## src/rtl/color_pkg.sv

```systemverilog
// Shared types and constants for the colour transmit path: FSM states,
// colour field positions and system defaults.
package color_pkg;

  typedef enum logic [2:0] {
    ST_IDLE = 3'd0,
    ST_HDR  = 3'd1,
    ST_RED  = 3'd2,
    ST_GRN  = 3'd3,
    ST_BLU  = 3'd4,
    ST_CHK  = 3'd5
  } color_state_e;

  localparam int R_MSB = 23;
  localparam int G_MSB = 15;
  localparam int B_MSB = 7;

  localparam logic [23:0] DEFAULT_COLOR  = 24'hFFFFFF;
  localparam logic [7:0]  DEFAULT_HEADER = 8'hA5;

endpackage

```

## src/rtl/color_tx_serializer.sv

```systemverilog
// Serialises a 24-bit RGB word into [header] R G B [xor checksum] bytes over
// a valid/ready byte stream, with a one-deep request queue and optional auto-send.
module color_tx_serializer
  import color_pkg::*;
#(
  parameter bit          SEND_HEADER   = 1'b1,
  parameter logic [7:0]  HEADER_BYTE   = DEFAULT_HEADER,
  parameter bit          SEND_CHECKSUM = 1'b1,
  parameter bit          AUTO_SEND     = 1'b0
) (
  input  logic        clk,
  input  logic        reset,
  input  logic [23:0] color_in,
  input  logic        send,
  input  logic        tx_ready,
  output logic [7:0]  tx_data,
  output logic        tx_valid,
  output logic        busy,
  output logic        done,
  output logic        pending,
  output logic [2:0]  state_dbg
);

  // Handshake: a byte moves on a rising clk edge where tx_valid && tx_ready;
  // while tx_valid is high and tx_ready low, tx_data/tx_valid hold unchanged,
  // and tx_valid stays high for the whole frame.

  color_state_e state, state_d;
  logic [23:0]  snapshot, snapshot_d;
  logic [23:0]  last_sent, last_sent_d;
  logic [7:0]   chk, chk_d;
  logic [7:0]   tx_data_d;
  logic         tx_valid_d, busy_d, done_d, pending_d;

  logic         start;
  logic         xfer;
  logic         load;
  logic [7:0]   load_byte;
  logic         finish;

  assign start = send || pending || (AUTO_SEND && (color_in != last_sent));
  assign xfer  = tx_valid && tx_ready;
  assign state_dbg = 3'(state);

  always_comb begin
    state_d     = state;
    snapshot_d  = snapshot;
    last_sent_d = last_sent;
    chk_d       = chk;
    tx_data_d   = tx_data;
    tx_valid_d  = tx_valid;
    busy_d      = busy;
    done_d      = 1'b0;
    pending_d   = pending;
    load        = 1'b0;
    load_byte   = 8'h00;
    finish      = 1'b0;

    case (state)
      ST_IDLE: begin
        if (start) begin
          snapshot_d  = color_in;
          last_sent_d = color_in;
          pending_d   = 1'b0;
          busy_d      = 1'b1;
          tx_valid_d  = 1'b1;
          if (SEND_HEADER) begin
            state_d   = ST_HDR;
            tx_data_d = HEADER_BYTE;
            chk_d     = HEADER_BYTE;
          end else begin
            state_d   = ST_RED;
            tx_data_d = color_in[R_MSB -: 8];
            chk_d     = color_in[R_MSB -: 8];
          end
        end
      end
      default: begin
        if (send) pending_d = 1'b1;
        if (xfer) begin
          case (state)
            ST_HDR: begin state_d = ST_RED; load = 1'b1; load_byte = snapshot[R_MSB -: 8]; end
            ST_RED: begin state_d = ST_GRN; load = 1'b1; load_byte = snapshot[G_MSB -: 8]; end
            ST_GRN: begin state_d = ST_BLU; load = 1'b1; load_byte = snapshot[B_MSB -: 8]; end
            ST_BLU: begin
              if (SEND_CHECKSUM) begin
                // chk already folds in every byte of this frame, including B
                state_d   = ST_CHK;
                tx_data_d = chk;
              end else begin
                finish = 1'b1;
              end
            end
            default: finish = 1'b1;
          endcase
        end
      end
    endcase

    if (load) begin
      tx_data_d = load_byte;
      chk_d     = chk ^ load_byte;
    end
    if (finish) begin
      state_d    = ST_IDLE;
      tx_valid_d = 1'b0;
      busy_d     = 1'b0;
      done_d     = 1'b1;
    end
  end

  always_ff @(posedge clk or posedge reset) begin
    if (reset) begin
      state     <= ST_IDLE;
      snapshot  <= 24'h000000;
      last_sent <= DEFAULT_COLOR;
      chk       <= 8'h00;
      tx_data   <= 8'h00;
      tx_valid  <= 1'b0;
      busy      <= 1'b0;
      done      <= 1'b0;
      pending   <= 1'b0;
    end else begin
      state     <= state_d;
      snapshot  <= snapshot_d;
      last_sent <= last_sent_d;
      chk       <= chk_d;
      tx_data   <= tx_data_d;
      tx_valid  <= tx_valid_d;
      busy      <= busy_d;
      done      <= done_d;
      pending   <= pending_d;
    end
  end

endmodule

```

## config.mk

```make
export PLATFORM = ihp-sg13g2
export DESIGN_NAME = color_tx_serializer
export DESIGN_NICKNAME = d
export VERILOG_FILES = /design/src/rtl/color_pkg.sv /design/src/rtl/color_tx_serializer.sv
export SDC_FILE = /design/constraint.sdc
export NUM_CORES = 1
export LEC_CHECK = 0
export BUFFER_PORTS_ARGS = -buffer_cell sg13g2_buf_1
export CAP_MARGIN = 0
export CORE_MARGIN = 30
export CORE_UTILIZATION = 40
export CTS_CLUSTER_DIAMETER = 120
export DETAILED_ROUTE_END_ITERATION = 10
export PLACE_DENSITY = 0.68
export SYNTH_ARGS = -nofsm -noshare
export SYNTH_HDL_FRONTEND = slang
export SYNTH_SLANG_ARGS = --single-unit
```

## constraint.sdc

```tcl
create_clock -name clk -period 1.5 [get_ports clk]
set_clock_uncertainty 0.1 [all_clocks]
set_input_delay 0.075 -clock clk [delete_from_list [all_inputs] [get_ports clk]]
set_output_delay 0.075 -clock clk [all_outputs]
set_load 0.01 [all_outputs]
```

==> metrics.md, run 1 <==
| Metric | Value |
|---|---|
| Unrepaired setup endpoints after global routing | `no` |
| Antenna violations before repair | `0` |
| Wl on Metal2 | `4063 um` |
| Final instance area | `0.004841 mm2` |
| Site row count | `26` |
| Origin of the critical flop-to-flop path | `pending$_DFFE_PP0P_` |
| Post-CTS Setup Bufs | `0` |
| Routed Metal3 length | `3461 um` |
| Most frequent cells in the layout | `buf_1 (67), dfrbpq_1 (46), mux2_1 (36)` |
| Leak | `329.8 nW` |
| Complex-gate fraction of the synthesized area | `10.19%` |
| Reg2reg end | `chk[4]$_DFFE_PP0P_` |
| Critical Path Sink Type | `flip-flop` |
| Min-delay worst type | `input pin to asynchronous set/reset pin` |
| CTS tree | `built` |
| Worst reg2reg setup slack | `0.23 ns` |
| Initial Util | `40.49%` |
| Vias | `1658` |
| Final setup viols | `0` |
| Commonest non-fill, non-tap cell in the layout | `buf_1` |
| Post-synthesis xor/xnor area fraction | `0.3708%` |
| Number of DRC markers in iteration 0 | `40` |
| Area Growth Syn to Fin | `23.63%` |
| Status | `finished clean` |
| Diodes inserted | `0` |
| Critical Path RT | `1.52 ns` |
| Worst-Skew Late Latency | `0.23 ns` |
| Max_slew headroom | `91.06%` |
| Routed wl Metal4 | `92 um` |
| Worst Setup Path Type | `input pin to flip-flop` |
| Die width | `158.9 um` |
| Mux share of post-synthesis cell area | `16.68%` |
| Die height | `158.9 um` |
| Clock-pin slew on the worst setup and hold paths | `0.04 ns` |
| Net Count, Synth | `222` |
| CP Data Arrival Time | `1.38 ns` |
| Synth top area share | `57.56%` |
| Fmax | `0.7308 GHz` |
| Drt first pass iters | `4` |
| Global route overflow | `0` |
| First-pass GRT wire length | `11650 um` |
| Share of cells above drive strength 1 | `4.895%` |
| Hold Fails Final Rpt | `0` |
| Synth area leader | `dfrbpq_1` |
| Synthesis-stage register bit count | `46` |
| Main combinational cell family by area after synthesis | `multiplexers` |
| Worst Reg-to-Reg Cells | `7` |
| Synth area leaders | `dfrbpq_1 (58%), mux2_1 (17%), a21oi_1 (4.9%)` |
| Placed instance area | `0.004291 mm2` |
| Synth Cell Area | `0.003915 mm2` |
| Fin Setup TNS | `0 ns` |
| Die area | `0.02526 mm2` |
| Core area | `0.009671 mm2` |
| Final Max Slew Viols | `0` |
| CTS Buf Count | `9` |
| RePlAce Congestion | `0.5072` |
| Clock Root Buffer | `buf_4` |
| Max-fanout violation count | `0` |
| Critical path peak fanout | `7` |
| Max Cap Viol | `0` |
| Primary FF master, synth | `dfrbpq_1` |
| Number of global-route vias before repair | `1781` |
| Power per Cell Area | `989.5 mW/mm2` |
| Synth Warn # | `1` |
| Clk buf depth | `2` |
| Maximum VDD drop | `0.008204 V` |
| Port Buf Inserts | `42` |
| Largest net degree at the start of global routing | `9` |
| Synthesized area per cell | `20.18 um2` |
| WL/cell | `26.63 um` |
| NumNets Final | `314` |
| Worst slew pin tran | `0.2241 ns` |
| DRC viols | `0` |
| I/O pins | `43` |
| # hold bufs at CTS | `25` |
| Fin crit period | `1.368 ns` |
| Post-synth cell types | `24` |
| Final ANT Viol Nets | `0` |
| Tapcells | `0` |
| Syn Inst Count | `194` |
| Worst Hold Margin | `0.02152 ns` |
| Routed WL | `7617 um` |
| Clock Sinks | `46` |
| Post-synthesis simple-gate area fraction | `10.66%` |
| Seq/Total Area, Yosys | `57.56%` |
| DP HPWL | `5999 um` |
| CP Launch Type | `input pin` |
| Fin crit share | `91.22%` |
| # resized after CTS | `0` |
| Total track usage | `4.153%` |
| H-tree depth | `3` |
| Vias per cell | `5.797` |
layout make-up:
class,count,area [um2]
timing repair buffer,94,912.6
sequential,46,2253
multi-input combinational,126,1484
clock buffer,9,130.6
fill,553,4830
inverter,9,48.99
clock inverter,2,10.89
per-stage QoR:
step	worst slack (ns)	std cells	utilization (%)	total power, W
5_1_grt	0.05466	286	50.06	0.005067
3_3_place_gp	0.2726	250	44.37	0.004269
3_5_place_dp	0.2446	250	44.37	0.004310
6_report	0.1317	286	50.06	0.004790
4_1_cts	0.1145	286	50.06	0.004831
2_1_floorplan	0.3138	194	-	0.003901
cells by family after synthesis:
kind of cell | count (synthesis)
mux | 36
compound gates | 41
simple gates | 48
xor+xnor | 1
flops | 46
buf+inv | 22
worst max-delay path by stage:
stage / from / endpoint / slack [ns] / cells after the start
6_report: send / chk[4]$_DFFE_PP0P_ / 0.13 / 9
5_1_grt: send / chk[4]$_DFFE_PP0P_ / 0.05 / 9
4_1_cts: send / chk[4]$_DFFE_PP0P_ / 0.11 / 9
3_3_place_gp: pending$_DFFE_PP0P_ / snapshot[8]$_DFFE_PP0P_ / 0.27 / 5
3_5_place_dp: state_dbg[0]$_DFFE_PP0P_ / chk[4]$_DFFE_PP0P_ / 0.24 / 7
2_1_floorplan: reset / busy$_DFFE_PP0P_ / 0.31 / 1
sequential cells by signal, summed over array words and instances (netlist names):
register,cells
snapshot,24
chk,8
tx_data,8
state_dbg,3
busy,1
done,1
pending,1
critical path, stage by stage:
cell and delay [ns]:
dlygate4sd3_1 0.36, buf_1 0.07, nor2_1 0.12, nand2b_2 0.13, buf_1 0.15, buf_1 0.22, nand2_1 0.11, mux2_1 0.13
inv_1 0.03
report_power, final:
group / internal (W) / switching, W / total, W
Sequential: 0.00247 / 0.000233 / 0.00270
Combinational: 0.000854 / 0.000753 / 0.00161
Clock: 0.000224 / 0.000260 / 0.000484
Total: 0.00354 / 0.00125 / 0.00479
per-layer routing:
metal	track usage (%)	part of all wire (%)
Metal3	6.774	45
Metal4	0	1.2
Metal5	0	0
Metal2	10.22	53
cell usage after synthesis, types with 4 or more instances:
cell type   n
a22oi_1    11
nand2_1     7
buf_1       5
dfrbpq_1   46
buf_2       6
inv_1       9
nor2_1     20
mux2_1     36
nor3_1      4
nor2b_1     4
o21ai_1     7
a21oi_1    21
No activity file was read; power rests on OpenSTA's default activity.
==> run 2: changes to the inputs <==
CTS_BUF_LIST = sg13g2_buf_8   (was not set)
HOLD_SLACK_MARGIN = 0.06   (was not set)
==> metrics.md, run 2 (synthesis results as in run 1) <==
| Metric | Value |
|---|---|
| Sw frac | `25.26%` |
| Tapcells | `0` |
| Switching power | `0.001274 W` |
| Worst reg2reg setup slack | `0.24 ns` |
| DRC viols | `0` |
| Most frequent cells in the layout | `buf_1 (67), dfrbpq_1 (46), mux2_1 (36)` |
| Gate power share | `31.8%` |
| Fin Setup TNS | `0 ns` |
| RePlAce Congestion | `0.5072` |
| Die width | `158.9 um` |
| Port Buf Inserts | `42` |
| Critical Path Sink Type | `flip-flop` |
| Die height | `158.9 um` |
| Critical path's largest stage delay | `0.36 ns` |
| Status | `finished clean` |
| Core area | `0.009671 mm2` |
| Max FFs per register | `24` |
| Routed Metal3 length | `3474 um` |
| Critical Path RT | `1.46 ns` |
| Largest net degree at the start of global routing | `9` |
| Hold Fails Final Rpt | `0` |
| Min-delay worst type | `input pin to asynchronous set/reset pin` |
| Total track usage | `4.168%` |
| DP HPWL | `5999 um` |
| WL/cell | `26.55 um` |
| Global route overflow | `0` |
| H-tree depth | `3` |
| Max_slew headroom | `91.01%` |
| Routed WL | `7594 um` |
| Max Cap Viol | `0` |
| Site row count | `26` |
| Fin crit share | `93.87%` |
| Worst-Skew Late Latency | `0.17 ns` |
| Power per Cell Area | `1025 mW/mm2` |
| Number of global-route vias before repair | `1773` |
| Clock-pin slew on the worst setup and hold paths | `0.03 ns` |
| Max-fanout violation count | `0` |
| Drt first pass iters | `4` |
| Fmax | `0.7102 GHz` |
| Routed wl Metal4 | `73 um` |
| CP Data Arrival Time | `1.37 ns` |
| NumNets Final | `314` |
| Int Pwr | `0.003770 W` |
| Area Growth Syn to Fin | `25.72%` |
| Worst Reg-to-Reg Cells | `6` |
| Maximum VDD drop | `0.008179 V` |
| Critical path peak fanout | `7` |
| Register area | `0.002253 mm2` |
| Largest register by flop count | `snapshot` |
| Wl on Metal2 | `4046 um` |
| Top Layer Used | `Metal4` |
| Fill count | `539` |
| Leak | `329.0 nW` |
| Fin crit period | `1.408 ns` |
| CTS tree | `built` |
| Clock Root Buffer | `buf_8` |
| Post-CTS Setup Bufs | `0` |
| Diodes inserted | `0` |
| Clock Sinks | `46` |
| Antenna violations before repair | `0` |
| Sequential Power Share | `53.6%` |
| Final setup viols | `0` |
| Cell mode on critical path | `buf_1` |
| Vias | `1652` |
| Largest regs | `snapshot x24, chk x8, tx_data x8` |
| Number of DRC markers in iteration 0 | `41` |
| CTS Buf Count | `9` |
| CP Launch Type | `input pin` |
| Share of cells above drive strength 1 | `4.895%` |
| Commonest non-fill, non-tap cell in the layout | `buf_1` |
| Sequence of cells on the critical path | `dlygate4sd3_1 > buf_1 > nor2_1 > nand2b_2 > buf_1 > buf_1 > nand2_1 > mux2_1 > inv_1` |
| Final ANT Viol Nets | `0` |
| First-pass GRT wire length | `11640 um` |
| Final Max Slew Viols | `0` |
| Clock share of power | `14.6%` |
| Fin util | `50.90%` |
| Vias per cell | `5.776` |
| Slowest cell on crit path | `dlygate4sd3_1` |
| I/O pins | `43` |
| Clk buf depth | `2` |
| Worst Setup Path Type | `input pin to flip-flop` |
| Initial Util | `40.49%` |
| Die area | `0.02526 mm2` |
| Unrepaired setup endpoints after global routing | `no` |
| Multi-input combinational cell area | `0.001484 mm2` |
| Worst slew pin tran | `0.2253 ns` |
-- run 2: worst paths after layout --
path,start,endpoint
min in group clk,tx_ready,state_dbg[0]$_DFFE_PP0P_
worst max-delay path,send,chk[4]$_DFFE_PP0P_
worst min-delay path,reset,snapshot[14]$_DFFE_PP0P_
worst max register to register,state_dbg[0]$_DFFE_PP0P_,chk[3]$_DFFE_PP0P_
worst min register to register,chk[5]$_DFFE_PP0P_,chk[5]$_DFFE_PP0P_
max in group asynchronous,reset,snapshot[13]$_DFFE_PP0P_
-- run 2: power by group through the flow --
stage,clock network (W),registers (W),logic (W)
3_3_place_gp,0,0.00272,0.00155
3_5_place_dp,0,0.00273,0.00158
5_1_grt,0.000797,0.00275,0.00179
4_1_cts,0.000753,0.00271,0.00163
2_1_floorplan,0,0.00267,0.00123
6_report,0.000736,0.00270,0.00161
-- run 2: layout make-up --
class,instances,share of cell area [%]
Clock buffer,9,4.313
Inverter,9,0.9952
Timing Repair Buffer,94,18.54
Sequential cell,46,45.78
Clock inverter,2,0.2212
Multi-Input combinational cell,126,30.15
-- run 2: through the flow --
| step | hold WS [ns] | setup slack (ns) | total power, W | instance area (um2) | std cells |
|---|---|---|---|---|---|
| 4_1_cts | 0.07828 | 0.08096 | 0.005096 | 4922 | 286 |
| 6_report | 0.07859 | 0.09196 | 0.005045 | 4922 | 286 |
| 2_1_floorplan | 0.1042 | 0.3138 | 0.003901 | 3915 | 194 |
| 3_5_place_dp | 0.1648 | 0.2446 | 0.004310 | 4291 | 250 |
| 5_1_grt | 0.09083 | 0.01351 | 0.005335 | 4922 | 286 |
| 3_3_place_gp | 0.1642 | 0.2726 | 0.004269 | 4291 | 250 |
-- run 2: worst max-delay path: cells and delay by family --
| kind | cells | cell delay [ns] |
|---|---|---|
| AND/OR/NAND/NOR | 3 | 0.33 |
| multiplexers | 1 | 0.13 |
| buffers and inverters | 5 | 0.83 |
-- run 2: per-layer routing --
layer   track usage, %  up-vias
Metal4               0        0
Metal3           6.774       14
Metal2           10.29      746
Metal5               0        -
Metal1               -      892
-- run 2: what timing repair did --
action	in CTS	in global routing
endpoints found under the hold margin	25	0
hold buffers	25	0
gates resized for setup	0	0
